==> src/rtl/button_bank.sv <==
// Multi-channel push-button front end: synchroniser, debouncer,
// edge pulses and long-press / auto-repeat detection per channel.
module button_bank #(
  parameter int N               = 5,
  parameter int DEBOUNCE_CYCLES = 2000,
  parameter int HOLD_CYCLES     = 50000000,
  parameter int REPEAT_EN       = 0,
  parameter int REPEAT_CYCLES   = 10000000
) (
  input  logic         clk,
  input  logic         rst,
  input  logic [N-1:0] bt,
  output logic [N-1:0] level,
  output logic [N-1:0] press,
  output logic [N-1:0] release_pulse,
  output logic [N-1:0] long_press,
  output logic [N-1:0] repeat_pulse,
  output logic         any_press
);

  localparam int DW = $clog2(DEBOUNCE_CYCLES + 1);
  localparam int HW = $clog2(HOLD_CYCLES + 1);
  localparam int RW = $clog2(REPEAT_CYCLES + 1);

  localparam logic [DW-1:0] D_LAST = DW'(DEBOUNCE_CYCLES - 1);
  localparam logic [HW-1:0] H_LAST = HW'(HOLD_CYCLES - 1);
  localparam logic [RW-1:0] R_LAST = RW'(REPEAT_CYCLES - 1);

  typedef enum logic [1:0] {
    IDLE    = 2'd0,
    HOLDING = 2'd1,
    LONG    = 2'd2
  } hold_e;

  logic [N-1:0] sync1_q;
  logic [N-1:0] sync2_q;

  logic [N-1:0] level_q, level_d;
  logic [N-1:0] press_q, press_d;
  logic [N-1:0] release_q, release_d;
  logic [N-1:0] long_q, long_d;
  logic [N-1:0] repeat_q, repeat_d;
  logic         any_q, any_d;

  logic [DW-1:0] dcnt_q [N];
  logic [DW-1:0] dcnt_d [N];
  logic [HW-1:0] hcnt_q [N];
  logic [HW-1:0] hcnt_d [N];
  logic [RW-1:0] rcnt_q [N];
  logic [RW-1:0] rcnt_d [N];
  hold_e         state_q [N];
  hold_e         state_d [N];

  // Accept a new level only after it has been seen for DEBOUNCE_CYCLES in a row
  always_comb begin
    level_d = level_q;
    for (int i = 0; i < N; i++) begin
      dcnt_d[i] = '0;
      if (sync2_q[i] != level_q[i]) begin
        if (dcnt_q[i] == D_LAST) begin
          level_d[i] = sync2_q[i];
        end else begin
          dcnt_d[i] = dcnt_q[i] + 1'b1;
        end
      end
    end
    press_d   = level_d & ~level_q;
    release_d = ~level_d & level_q;
    any_d     = |press_d;
  end

  // Hold tracking; a release always wins and silences long/repeat
  always_comb begin
    long_d   = '0;
    repeat_d = '0;
    for (int i = 0; i < N; i++) begin
      state_d[i] = state_q[i];
      hcnt_d[i]  = hcnt_q[i];
      rcnt_d[i]  = rcnt_q[i];
      if (release_d[i]) begin
        state_d[i] = IDLE;
        hcnt_d[i]  = '0;
        rcnt_d[i]  = '0;
      end else if (press_d[i]) begin
        state_d[i] = HOLDING;
        hcnt_d[i]  = '0;
        rcnt_d[i]  = '0;
      end else begin
        unique case (state_q[i])
          IDLE: begin
            hcnt_d[i] = '0;
            rcnt_d[i] = '0;
          end
          HOLDING: begin
            if (hcnt_q[i] == H_LAST) begin
              long_d[i]  = 1'b1;
              state_d[i] = LONG;
              rcnt_d[i]  = '0;
            end else begin
              hcnt_d[i] = hcnt_q[i] + 1'b1;
            end
          end
          LONG: begin
            if (REPEAT_EN != 0) begin
              if (rcnt_q[i] == R_LAST) begin
                repeat_d[i] = 1'b1;
                rcnt_d[i]   = '0;
              end else begin
                rcnt_d[i] = rcnt_q[i] + 1'b1;
              end
            end else begin
              rcnt_d[i] = '0;
            end
          end
          default: begin
            state_d[i] = IDLE;
            hcnt_d[i]  = '0;
            rcnt_d[i]  = '0;
          end
        endcase
      end
    end
  end

  // Synchroniser, debounce and hold state with registered outputs
  always_ff @(posedge clk or posedge rst) begin
    if (rst) begin
      sync1_q   <= '0;
      sync2_q   <= '0;
      level_q   <= '0;
      press_q   <= '0;
      release_q <= '0;
      long_q    <= '0;
      repeat_q  <= '0;
      any_q     <= 1'b0;
      for (int i = 0; i < N; i++) begin
        dcnt_q[i]  <= '0;
        hcnt_q[i]  <= '0;
        rcnt_q[i]  <= '0;
        state_q[i] <= IDLE;
      end
    end else begin
      sync1_q   <= bt;
      sync2_q   <= sync1_q;
      level_q   <= level_d;
      press_q   <= press_d;
      release_q <= release_d;
      long_q    <= long_d;
      repeat_q  <= repeat_d;
      any_q     <= any_d;
      for (int i = 0; i < N; i++) begin
        dcnt_q[i]  <= dcnt_d[i];
        hcnt_q[i]  <= hcnt_d[i];
        rcnt_q[i]  <= rcnt_d[i];
        state_q[i] <= state_d[i];
      end
    end
  end

  assign level         = level_q;
  assign press         = press_q;
  assign release_pulse = release_q;
  assign long_press    = long_q;
  assign repeat_pulse  = repeat_q;
  assign any_press     = any_q;

endmodule

==> config.mk <==
export PLATFORM = ihp-sg13g2
export DESIGN_NAME = button_bank
export DESIGN_NICKNAME = d
export VERILOG_FILES = /design/src/rtl/button_bank.sv
export SDC_FILE = /design/constraint.sdc
export NUM_CORES = 1
export LEC_CHECK = 0
export BUFFER_PORTS_ARGS = -buffer_cell sg13g2_buf_2
export CAP_MARGIN = 15
export CORE_ASPECT_RATIO = 1.25
export CORE_MARGIN = 20
export CORE_UTILIZATION = 59
export DETAILED_ROUTE_END_ITERATION = 16
export GPL_TIMING_DRIVEN = 1
export PLACE_DENSITY = 0.88
export SYNTH_ARGS = -nofsm -noshare
export SYNTH_HDL_FRONTEND = slang
export SYNTH_SLANG_ARGS = --single-unit
==> constraint.sdc <==
create_clock -name clk -period 13.18 [get_ports clk]
set_input_delay 2.636 -clock clk [delete_from_list [all_inputs] [get_ports clk]]
set_output_delay 2.636 -clock clk [all_outputs]
set_load 0.005 [all_outputs]
==> impl_summary.md, run 1 <==
Synth
The post-synthesis instance total is 1300. The netlist area before placement is 0.0216 sq mm. The distinct cell type count of the synthesized netlist is 36. The predominant post-synthesis flop cell is sg13g2_dfrbpq_1. The share of the yosys chip area belonging to registers is a little over 50%. The register bit total from synthesis is 226.

The number of warnings reported in the yosys synthesis log is 1. The synthesized area per cell is 16.6 sq um.

Global routing
The number of global-route vias before repair is a little under 9k. The initial antenna violation count is 0. The pin count of the biggest net entering global routing is 9.

The first global-routing pass estimated 54700 um of wire. The total congestion overflow is 0. Across every metal layer, demand over resource in global routing totals between 8 and 9%.

Flow run
The reported max-cap violation count is 0.

CTS
The cell sitting at the root of the clock tree is a sg13g2_buf_8. CTS built an H-tree with a depth of 3. The worst-skew pair later-pin latency is between 0.2 and 0.3 ns.

The register clock-pin slew on the reported worst setup and hold paths is 0.03 ns. The total CTS buffers is 38. The clock drives around 230 sinks. The maximum clock insertion buffer count is 3. Post-CTS repair changed the size of 0 cells. The number of buffers added for setup after CTS is 0. TritonCTS built the clock tree.

Buffers inserted to repair hold after CTS numbered 0.

Placed design
In this run, placement finished with an instance count of between 1k and 1.5k. During placement, the flow inserted port buffers numbering 27. The standard cell area after detailed placement is 0.0215 sq mm. The HPWL after detailed placement is ~24000 um. Routability-driven placement finished with a final weighted congestion of approximately 0.47.

Drt
The ratio of routed vias to standard cells is 6.80. The number of iterations in the first detailed-routing pass is 4. The number of DRC violations after detailed-routing iteration 0 is about 570. In this run the remaining antenna-violating nets after routing total 0. After detailed routing, the number of remaining DRC violations is 0. Across all layers, the routed design uses 9120 vias. The wire length per cell after detailed routing is 24.8 um. Summed over all layers, the routed wires come to 33300 um.

Setup path
The critical path in this run is classified as in2async. STA classifies the critical path endpoint as an async pin. The worst setup path is launched from an input pin. The arrival time at the worst endpoint is roughly 3.8 ns. Along the worst path, the maximum fanout reaches 8. The data required time of the worst path is 13.29 ns.

Floorplan
Across the placement rows, the number of tap cells is 0. The initial standard-cell utilization of the core is 60.8%. For this design the top-level I/O count stands at 33. The floorplan core area is 0.0355 sq mm.

The row count is 55. The horizontal die dimension is 211 um. The area enclosed by the die boundary is 0.0536 sq mm. The vertical die dimension is 254 um.

Outcome
The run finished with clean final reports.

Timing
The total count of hold-check failures in the final report was 0. The max-fanout violation count is 0. The final-report max-slew violation count is 0. At the pin with the least slew margin, the transition time is between 0.5 and 0.6 ns.

The final critical-path share of the clock period is 28.1%. The worst clock skew is 0.00621 ns. The final critical path time including I/O delays and setup is about 3.7 ns. Timing would allow up to about 270 MHz. The accumulated negative setup slack is 0 ns. The remaining max-slew budget at the tightest pin is about 78%.

Setup repair after global routing left no endpoint under its margin. Final hold analysis gives a worst-case slack of 0.192 ns. The total of endpoints with negative setup slack in the final report is 0.

Pwr
The net switching share of the total power is 13.9%. The clock network fraction of design power is about 40%. The cell-internal power is 1350 uW. IR analysis of the VDD net gives a maximum drop of 682 uV.

The power density over the cells is 67.6 mW/mm^2. The share of total power in sequential cells is 59.7%. The net switching power is 217 uW. The leakage power total is 0.918 uW. The part of the total power dissipated in combinational logic is between 1 and 1.5%.

Min path
The class of the worst hold path is reg2reg.

Finish
The number of nets in the layout is 1346. The fraction of layout instances using a drive strength above 1 is 6.11%. The final non-filler cell area is 0.0232 sq mm. Once layout is complete, the cells apart from fillers number 1341.

The number of antenna repair diodes is 0. From synthesis to final layout, the design area changed by 7.48%.
## registers in the layout, indices dropped and copies added (netlist names)
signal	cells
release_pulse	5
sync2_q	5
dcnt_q	55
press	5
sync1_q	5
level	5
hcnt_q	130
any_press	1
state_q	10
long_press	5
## cells by family (layout without fill, tap and decap cells)
kind of cell | after synthesis | count (layout) | synth area share, %
buffers and inverters | 158 | 195 | 5.52
and+or+nand+nor | 636 | 636 | 27.4
AOI/OAI and AO/OA | 155 | 155 | 7.10
DFF | 226 | 226 | 51.3
muxes | 18 | 18 | 1.51
other | 1 | 5 | 0.0336
xor gates and xnor gates | 106 | 106 | 7.13
## final timing paths
path                                       from  slack [ns]  depth (start not counted)                    endpoint
setup / recovery                            rst        9.48                          6      hcnt_q[37]$_DFFE_PP0P_
hold / removal             sync1_q[1]$_DFF_PP0_        0.19                          0        sync2_q[1]$_DFF_PP0_
setup reg to reg           dcnt_q[33]$_DFF_PP0_       11.02                          9      hcnt_q[97]$_DFFE_PP0P_
hold reg to reg            sync1_q[1]$_DFF_PP0_        0.19                          0        sync2_q[1]$_DFF_PP0_
max in group clk             level[4]$_DFF_PP0_        9.90                          1                    level[4]
min in group asynchronous                   rst        2.71                          2  release_pulse[0]$_DFF_PP0_
## layer usage
layer | vias to the layer above | track usage, % | part of all wire, % | wire (um)
Metal1 | 4689 | - | - | -
Metal2 | 4094 | 23.2 | 58 | 19300
Metal3 | 337 | 10.9 | 37 | 12400
Metal4 | 0 | 0.213 | 4.9 | 1630
Metal5 | - | 0 | 0 | 0
## final cells by class
type / instances / area, sq um
multi-input combinational: 915 / 9320
clock buffer: 42 / 1710
inverter: 54 / 301
timing repair buffer: 99 / 767
tie: 5 / 36.3
fill: 1599 / 12300
sequential: 226 / 11100
## critical path: stages
cell,delay (ns)
sg13g2_buf_2,0.06
sg13g2_inv_1,0.15
sg13g2_buf_1,0.26
sg13g2_buf_1,0.23
sg13g2_buf_1,0.23
sg13g2_buf_1,0.25
## power groups by stage
stage / Clock [uW] / Sequential [uW] / Combinational (uW)
floorplan: 0 / 953 / 12.4
global placement: 0 / 944 / 16.5
detailed placement: 0 / 944 / 17.2
CTS: 618 / 937 / 17.4
global route: 641 / 937 / 19.3
finish: 615 / 937 / 17.3
## cell usage in the layout (no fill, tap or decap), drive strengths merged
master  count
dfrbpq    226
nor2      174
buf       141
nand2      81
nand3      73
nand4      63
a21oi      63
xor2       58
inv        54
o21ai      50
xnor2      48
nor3       43
and2       42
and4       29
nor2b      26
nand2b     23
and3       22
a22oi      21
a21o       20
nor4       19
mux2       18
or3        15
nand3b     12
or4        10
tielo       5
or2         4
a221oi      1
## synth_stat cells (39+ instances only)
cell type          n  area, sq um
sg13g2_dfrbpq_1  226        11100
sg13g2_nor2_1    173         1260
sg13g2_nand2_1    81          588
sg13g2_buf_1      76          552
sg13g2_nand3_1    73          662
sg13g2_nand4_1    63          686
sg13g2_a21oi_1    61          553
sg13g2_xor2_1     58          842
sg13g2_inv_1      52          283
sg13g2_o21ai_1    50          454
sg13g2_xnor2_1    48          697
sg13g2_and2_1     42          381
sg13g2_nor3_1     39          354
## through the flow
| stage | utilization, % | total power (uW) | setup WS [ns] |
|---|---|---|---|
| final | 65.3 | 1570 | 9.48 |
| after global placement | 60.5 | 961 | 9.21 |
| after CTS | 65.3 | 1570 | 9.48 |
| after detailed placement | 60.5 | 962 | 9.19 |
| after global routing | 65.3 | 1600 | 9.41 |
| after floorplan | - | 965 | 6.51 |
(Power assumes the default switching activity.)
==> inputs of run 2 (changes only) <==
--- a/config.mk
+++ b/config.mk
@@ -5,14 +5,15 @@
 export SDC_FILE = /design/constraint.sdc
 export NUM_CORES = 1
 export LEC_CHECK = 0
+export ABC_AREA = 1
 export BUFFER_PORTS_ARGS = -buffer_cell sg13g2_buf_2
 export CAP_MARGIN = 15
 export CORE_ASPECT_RATIO = 1.25
 export CORE_MARGIN = 20
-export CORE_UTILIZATION = 59
+export CORE_UTILIZATION = 55
 export DETAILED_ROUTE_END_ITERATION = 16
 export GPL_TIMING_DRIVEN = 1
-export PLACE_DENSITY = 0.88
+export PLACE_DENSITY = 0.87
 export SYNTH_ARGS = -nofsm -noshare
 export SYNTH_HDL_FRONTEND = slang
 export SYNTH_SLANG_ARGS = --single-unit
==> constraint.sdc (replaced) <==
create_clock -name clk -period 3.4 [get_ports clk]
set_input_delay 0.68 -clock clk [delete_from_list [all_inputs] [get_ports clk]]
set_output_delay 0.68 -clock clk [all_outputs]
set_load 0.005 [all_outputs]
==> impl_summary.md, run 2 <==
Finish
The library cell used most frequently in the layout, excluding fill and tap cells, is sg13g2_dfrbpq_1. The fraction of layout instances using a drive strength above 1 is 10.8% (+4.7 points). The register name with the most flops is hcnt_q.

The number of filler cells placed in the layout came to 1619 (+1.3%). The area added between synthesis and finish is 10.5%. The largest registers in the layout are hcnt_q: 130 flops, dcnt_q: 55 flops, state_q: 10 flops. The final non-filler cell area is 0.0215 sq mm (-7.1%). In the layout the commonest cells are sg13g2_dfrbpq_1 (226), sg13g2_nor2_1 (191), sg13g2_inv_1 (171). The number of antenna repair diodes is 0 (unchanged). The flip-flop count of the largest register, all copies and words added is 130 (unchanged). The number of nets in the layout is 1342 (-0.30%).

Synth
Among all cell types in the netlist, the one instantiated most often is sg13g2_dfrbpq_1. The synthesized area per cell is 15.7 sq um (-5.6%). The predominant post-synthesis flop cell is sg13g2_dfrbpq_1. The register bit total from synthesis was 226 (unchanged). By count the netlist is led by sg13g2_dfrbpq_1 (226), sg13g2_nor2_1 (191), sg13g2_inv_1 (172), sg13g2_nor3_1 (133), sg13g2_nand2_1 (131). The number of warnings reported in the yosys synthesis log came to 1 (unchanged). The area share of the largest cell type after synthesis is 56.7% (+5.5 points).

In the post-synthesis netlist, the biggest area contributors are sg13g2_dfrbpq_1 (57%), sg13g2_nor2_1 (7.1%), sg13g2_nor3_1 (6.2%), sg13g2_nand2_1 (4.9%), sg13g2_inv_1 (4.8%). The distinct cell type count of the synthesized netlist came to 34 (-5.6%). The post-synthesis instance total is 1244 (-4.3%). The share of the yosys chip area belonging to registers came to 56.7% (+5.5 points). Of all cell types, the one taking the most synthesized area is sg13g2_dfrbpq_1. The netlist area before placement is 0.0195 sq mm (-9.6%).

Pwr
The power density over the cells is 281 mW/mm^2 (+320%). The worst ir drop on vdd was 3540 uV (+420%). The leakage power total is 0.928 uW (+1.0%).

Placed design
The HPWL after detailed placement is 20900 um (-14%). The quantity of I/O buffers inserted on ports was 27 (unchanged). The global placement routability congestion was 0.474 (+0.40%).

The standard cell area after detailed placement came to 0.0198 sq mm (-7.7%).

Outcome
The run finished with clean final reports.

Timing
The final-report max-slew violation count came to 0 (unchanged). The max-fanout violation count is 0 (unchanged). The accumulated negative setup slack was 0 ns (unchanged).

Of the available clock period, the critical path in the final layout requires 56.5%. The worst clock skew is 0.00416 ns (-0.00206 ns). The final critical path time including I/O delays and setup is between 1.5 and 2 ns.

The remaining max-slew budget at the tightest pin is 86.2% (+8.3 points). The total count of hold-check failures in the final report came to 0 (unchanged). The fmax is ~520 MHz. Setup repair after global routing left no endpoint under its margin. The total of endpoints with negative setup slack in the final report is 0 (unchanged). The slew at the pin with the worst max-slew slack is 0.346 ns (-0.208 ns).

CTS
The total CTS buffers came to 38 (unchanged). The number of hold-repair buffers added at the cts stage is 0 (unchanged). The worst-skew pair later-pin latency was 0.29 ns (about the same). The number of buffers added for setup after CTS came to 0 (unchanged).

The register clock-pin slew on the reported worst setup and hold paths is 0.02 ns (about the same). The depth of the CTS H-tree is 3 (unchanged). The maximum clock insertion buffer count was 3 (unchanged). TritonCTS built the clock tree. The total clock sinks came to 226 (unchanged). In this run the clock root is driven by a sg13g2_buf_8. The post-cts repair resize count is 0 (unchanged).

Drt
The ratio of routed vias to standard cells is 6.19 (-8.9%). The number of iterations in the first detailed-routing pass is 4 (unchanged). The wire length per cell after detailed routing is 21.7 um (-13%). The number of vias after detailed routing is 8281 (-9.2%). The final antenna-violating net count is 0 (unchanged). The number of DRC violations after detailed-routing iteration 0 was 473 (-18%). The overall routed net length was 29000 um (-13%). The number of DRC violations after detailed routing is 0 (unchanged).

Setup path
The number of cells on the critical path was 14 (+8). The launching point of the worst reg2reg path is hcnt_q[104]$_DFFE_PP0P_. The arrival time at the worst endpoint is 2.08 ns (-1.72 ns). The setup path with the least slack is of type reg2reg. The worst setup path is launched from a register. The cell with the largest stage delay on the worst path is sg13g2_buf_1.

Grouping stages by cell kind, the critical path spends the most delay in simple AND/OR/NAND/NOR gates. The delay of the slowest cell on the worst path is 0.23 ns (-0.03 ns). Walking the worst path, the cells encountered are nand3_1, nor2b_2, nand2_1, nor3_1, nand2_1, nor2_1, nand2_2, nand2_2, buf_1, nor2_2, inv_1, buf_1, o21ai_1, a21oi_1.

The endpoint identified for the worst register-to-register timing path is hcnt_q[126]$_DFFE_PP0P_. The largest fanout of any net on the critical path is 8 (unchanged). The setup slack of the most critical reg-to-reg path was 1.48 ns (-9.54 ns).

The count of buffer and inverter cells on the critical path is 3 (-3). The data required time of the worst path is 3.55 ns (-9.74 ns). The length in cells of the worst reg-to-reg path is 14 (+5).

The worst setup path is captured at a register.

Global routing
The number of global-route vias before repair was 8222 (-6.5%). The global-route wire length before repair is 49000 um (-10%). The Metal2 routing resource usage after global routing came to 20.7% (-2.5 points). The global-route layer with the greatest usage is Metal2.

The Metal4 track demand over resource in global routing was 0.355% (+0.14 points). The pin count of the biggest net entering global routing is 9 (unchanged). The total congestion overflow is 0 (unchanged). The Metal3 global-route usage is 10.7% (-0.14 points). The initial antenna violation count is 0 (unchanged). The total routing usage reported by global routing came to 7.67% (-0.54 points).

Min path
For hold timing, the worst endpoint is sync2_q[0]$_DFF_PP0_. In this run the most critical hold path is launched from sync1_q[0]$_DFF_PP0_. The cell depth of the worst min-delay path is 0 (unchanged).

The class of the worst hold path is reg2reg.

Floorplan
The area enclosed by the die boundary came to 0.0522 sq mm (-2.5%). The horizontal die dimension was 208 um (-1.3%). The vertical die dimension is 251 um (-1.3%). The floorplan core area is 0.0343 sq mm (-3.5%). The row count is 54 (-1.8%). The initial standard-cell utilization of the core was 56.9% (-3.9 points). The number of I/O pins is 33 (unchanged). The number of tap cells added at floorplan is 0 (unchanged).

Flow run
The reported max-cap violation count is 0 (unchanged).
-- run 2: worst max-delay path by stage --
stage                            start                 endpoint  slack, ns
6_report       hcnt_q[104]$_DFFE_PP0P_  hcnt_q[126]$_DFFE_PP0P_       1.48
5_1_grt        hcnt_q[104]$_DFFE_PP0P_  hcnt_q[126]$_DFFE_PP0P_       1.23
4_1_cts        hcnt_q[104]$_DFFE_PP0P_  hcnt_q[126]$_DFFE_PP0P_       1.45
3_5_place_dp   hcnt_q[104]$_DFFE_PP0P_  hcnt_q[126]$_DFFE_PP0P_       1.46
3_3_place_gp                       rst     dcnt_q[33]$_DFF_PP0_       1.55
2_1_floorplan                      rst      any_press$_DFF_PP0_       0.57
-- run 2: logic make-up (layout without fill, tap and decap cells) --
logic type             count (synthesis)  in the layout  synth area share, %
flip-flops                           226            226                 56.7
buffers and inverters                212            301                 6.87
AO/OA/AOI/OAI                        125            125                 5.91
AND/OR/NAND/NOR                      670            670                 29.7
XOR/XNOR                              10             10                0.744
other                                  1              5               0.0372
-- run 2: layer usage --
layer	vias up	wire (um)	part of all wire (%)
Metal3	224	11200	39
Metal1	4370	-	-
Metal4	4	1380	4.8
Metal2	3683	16300	56
Metal5	-	56	0.19
-- run 2: worst register-to-register path, stage delays in order, from the launching register on --
cell	delay, ns
sg13g2_dfrbpq_1	0.22
sg13g2_nand3_1	0.11
sg13g2_nor2b_2	0.09
sg13g2_nand2_1	0.07
sg13g2_nor3_1	0.12
sg13g2_nand2_1	0.07
sg13g2_nor2_1	0.10
sg13g2_nand2_2	0.09
sg13g2_nand2_2	0.04
sg13g2_buf_1	0.23
sg13g2_nor2_2	0.12
sg13g2_inv_1	0.10
sg13g2_buf_1	0.22
sg13g2_o21ai_1	0.10
sg13g2_a21oi_1	0.09
-- run 2: final cells by class --
class	instances	area (sq um)	area share, %
sequential	226	11100	51.4
multi-input combinational	805	7090	32.9
tie	5	36.3	0.168
inverter	183	1040	4.82
timing repair buffer	76	602	2.80
clock buffer	42	1710	7.93
-- run 2: per-stage QoR --
stage | total power, uW | util (%) | cells | hold WS, ns | worst slack [ns]
final | 6050 | 62.8 | 1337 | 0.192 | 1.48
after global routing | 6170 | 62.8 | 1337 | 0.195 | 1.23
after CTS | 6080 | 62.8 | 1337 | 0.193 | 1.45
after detailed placement | 3720 | 57.9 | 1295 | 0.184 | 1.46
after global placement | 3710 | 57.9 | 1295 | 0.185 | 1.55
after floorplan | 3710 | - | 1248 | 0.184 | 0.574
-- run 2: report_power, final --
group          internal, uW  switching [uW]
sequential             3620            6.82
clock                  1600             762
combinational          16.5            49.3
total                  5230             818
==> inputs of run 3 (changes only) <==
--- a/config.mk
+++ b/config.mk
@@ -10,10 +10,10 @@
 export CAP_MARGIN = 15
 export CORE_ASPECT_RATIO = 1.25
 export CORE_MARGIN = 20
-export CORE_UTILIZATION = 55
+export CORE_UTILIZATION = 59
 export DETAILED_ROUTE_END_ITERATION = 16
 export GPL_TIMING_DRIVEN = 1
-export PLACE_DENSITY = 0.87
+export PLACE_DENSITY = 0.89
 export SYNTH_ARGS = -nofsm -noshare
 export SYNTH_HDL_FRONTEND = slang
 export SYNTH_SLANG_ARGS = --single-unit
==> constraint.sdc (replaced) <==
create_clock -name clk -period 2 [get_ports clk]
set_input_delay 0.4 -clock clk [delete_from_list [all_inputs] [get_ports clk]]
set_output_delay 0.4 -clock clk [all_outputs]
set_load 0.005 [all_outputs]
==> impl_summary.md, run 3 (same netlist as run 2, synthesis figures left out) <==
Floorplan
The horizontal die dimension is 203 um (-2.8%). The area enclosed by the die boundary is 0.0493 sq mm (-5.6%). The floorplan core area is 0.0325 sq mm (-5.2%). The initial standard-cell utilization of the core is 60.0% (+3.1 points). The row count came to 53 (-1.9%). The number of tap cells added at floorplan came to 0 (unchanged). The number of I/O pins came to 33 (unchanged). The vertical die dimension is 243 um (-2.9%).

Pwr
The net switching share of the total power came to 13.4% (-0.087 points). The leakage power total was 0.813 uW (-12%). The post-layout total power came to 10300 uW (+70%). The power density over the cells is 475 mW/mm^2 (+69%). The part of the total power dissipated in combinational logic is 1.1% (about the same). The share of total power in sequential cells is 59.9% (about the same).

The cell-internal power is 8900 uW (+70%). The net switching power is 1380 uW (+69%). The clock network fraction of design power is 39.0% (about the same). The worst ir drop on vdd is 27700 uV (+680%).

Flow run
The reported max-cap violation count is 0 (unchanged).

Setup path
The data required time of the worst path is 2.14 ns (-1.41 ns). The largest fanout of any net on the critical path is 7 (-1). The worst setup path is of the reg2reg kind.

The count of buffer and inverter cells on the critical path came to 2 (-1). The delay of the slowest cell on the worst path came to 0.21 ns (-0.02 ns). The worst setup path is captured at a register. The signal on the critical path passes through nand2_2, nor3_1, nand2_2, nor2_2, inv_2, o21ai_1, nor2b_1, buf_1, nand3b_1, nor3_1, nor2_1, nor3_1. The cell with the largest stage delay on the worst path is sg13g2_nor2b_1. The type of origin of the critical path is a register. The arrival time at the worst endpoint is 1.93 ns (-0.15 ns). On the critical path the largest part of the delay comes from simple AND/OR/NAND/NOR gates. The most numerous cell type found on the critical path is sg13g2_nor3_1.

Finish
Leaving out fill and tap cells, the most frequent cells in the layout are sg13g2_dfrbpq_1 (226), sg13g2_nor2_1 (191), sg13g2_inv_1 (171). hcnt_q holds more flip-flops than any other register. The final non-filler cell area is 0.0216 sq mm (+0.34%). The number of nets in the layout is 1350 (+0.60%). The most frequent standard cell in the layout excluding fill and tap cells is sg13g2_dfrbpq_1. From synthesis to final layout, the design area changed by 10.8%. The post-layout instance count excluding filler cells is 1345 (+0.60%).

The flip-flop count of the largest register, all copies and words added is 130 (unchanged). The number of antenna repair diodes is 0 (unchanged). The fraction of layout instances using a drive strength above 1 is 11.2% (+0.38 points).

The largest registers in the layout are hcnt_q: 130 flops, dcnt_q: 55 flops, state_q: 10 flops.

Global routing
The total congestion overflow is 0 (unchanged). The Metal2 routing resource usage after global routing is 23.1% (+2.4 points). The initial antenna violation count was 0 (unchanged).

The global-route wire length before repair came to 49100 um (+0.25%). The Metal3 global-route usage came to 10.6% (-0.15 points). The Metal4 track demand over resource in global routing was 0% (-0.36 points). The pin count of the biggest net entering global routing is 9 (unchanged).

The number of global-route vias before repair is 8041 (-2.2%). The total routing usage reported by global routing was 8.02% (+0.35 points). The layer flagged by global routing as most heavily used is Metal2.

Timing
The worst clock skew was 0.00602 ns (+0.00186 ns). The max-fanout violation count came to 0 (unchanged). The total of endpoints with negative setup slack in the final report is 0 (unchanged). The final critical-path share of the clock period is 89.3% (+33 points). Setup repair after global routing left no endpoint under its margin.

The slew at the pin with the worst max-slew slack is 0.311 ns (-0.0355 ns). The final-layout worst hold slack is 0.191 ns (-0.000693 ns). The fmax is 560 MHz (+7.6%). The remaining max-slew budget at the tightest pin was 87.6% (+1.4 points). The final critical path time including I/O delays and setup was 1.79 ns (-0.135 ns).

The final-report max-slew violation count came to 0 (unchanged). The accumulated negative setup slack is 0 ns (unchanged). The total count of hold-check failures in the final report is 0 (unchanged).

CTS
The worst-skew pair later-pin latency is 0.28 ns (about the same). The depth of the CTS H-tree came to 3 (unchanged). The total clock sinks came to 226 (unchanged). The post-cts repair resize count is 0 (unchanged). The register clock-pin slew on the reported worst setup and hold paths is 0.02 ns (about the same). The maximum clock insertion buffer count is 3 (unchanged). The total CTS buffers is 38 (unchanged). The clock root buffer master is sg13g2_buf_8. The TritonCTS clock tree is built. The number of hold-repair buffers added at the cts stage is 0 (unchanged).

The number of buffers added for setup after CTS is 0 (unchanged).

Drt
The number of vias after detailed routing came to 8355 (+0.89%). The number of DRC violations after detailed-routing iteration 0 is 469 (-0.85%). The overall routed net length was 29400 um (+1.5%). The wire length per cell after detailed routing is 21.9 um (+0.90%). The final antenna-violating net count is 0 (unchanged).

The number of iterations in the first detailed-routing pass is 5 (+1). The number of DRC violations after detailed routing is 0 (unchanged). The ratio of routed vias to standard cells is 6.21 (+0.29%).

Placed design
The placed instance count is 1303 (+0.62%). The HPWL after detailed placement is 21800 um (+4.5%). The standard cell area after detailed placement is 0.0199 sq mm (+0.37%). The global placement routability congestion is 0.511 (+7.9%). The quantity of I/O buffers inserted on ports is 27 (unchanged).

Outcome
The run finished with clean final reports.

Min path
The class of the worst hold path is reg2reg.
==> run 3: changes by cell type in the layout (fill, tap and decap cells not counted), sizes merged <==
cell,delta
buf,+8
==> run 3: path summary, 6_finish.rpt <==
check,startpoint,end,slack (ns),cells past startpoint
worst max-delay path,dcnt_q[17]$_DFF_PP0_,hcnt_q[38]$_DFFE_PP0P_,0.21,12
worst min-delay path,sync1_q[2]$_DFF_PP0_,sync2_q[2]$_DFF_PP0_,0.19,0
worst max register to register,dcnt_q[17]$_DFF_PP0_,hcnt_q[38]$_DFFE_PP0P_,0.21,12
worst min register to register,sync1_q[2]$_DFF_PP0_,sync2_q[2]$_DFF_PP0_,0.19,0
max in group asynchronous,rst,dcnt_q[19]$_DFF_PP0_,0.98,5
min in group asynchronous,rst,hcnt_q[75]$_DFFE_PP0P_,0.51,3
==> run 3: cell type report <==
| type | count | area, sq um |
|---|---|---|
| Clock buffer | 42 | 1710 |
| Fill cell | 1477 | 10900 |
| Inverter | 183 | 1040 |
| Multi-Input combinational cell | 805 | 7090 |
| Sequential cell | 226 | 11100 |
| Tie cell | 5 | 36.3 |
| Timing Repair Buffer | 84 | 671 |
==> run 3: metal layers <==
metal	vias up	wire length (um)
Metal2	3734	17100
Metal3	227	11200
Metal5	-	0
Metal4	0	1130
Metal1	4394	-
==> run 3: power by group through the flow <==
stage | registers [uW] | clock network, uW | logic [uW]
after CTS | 6160 | 4040 | 117
final | 6160 | 4000 | 117
after floorplan | 6210 | 0 | 73.9
after global routing | 6160 | 4210 | 131
after global placement | 6200 | 0 | 113
after detailed placement | 6210 | 0 | 116
==> run 3: stage by stage <==
step / utilization, % / worst slack [ns]
floorplan: - / 0.398
global placement: 61.3 / 0.319
detailed placement: 61.3 / 0.217
CTS: 66.5 / 0.201
global route: 66.5 / 0.0207
finish: 66.5 / 0.213
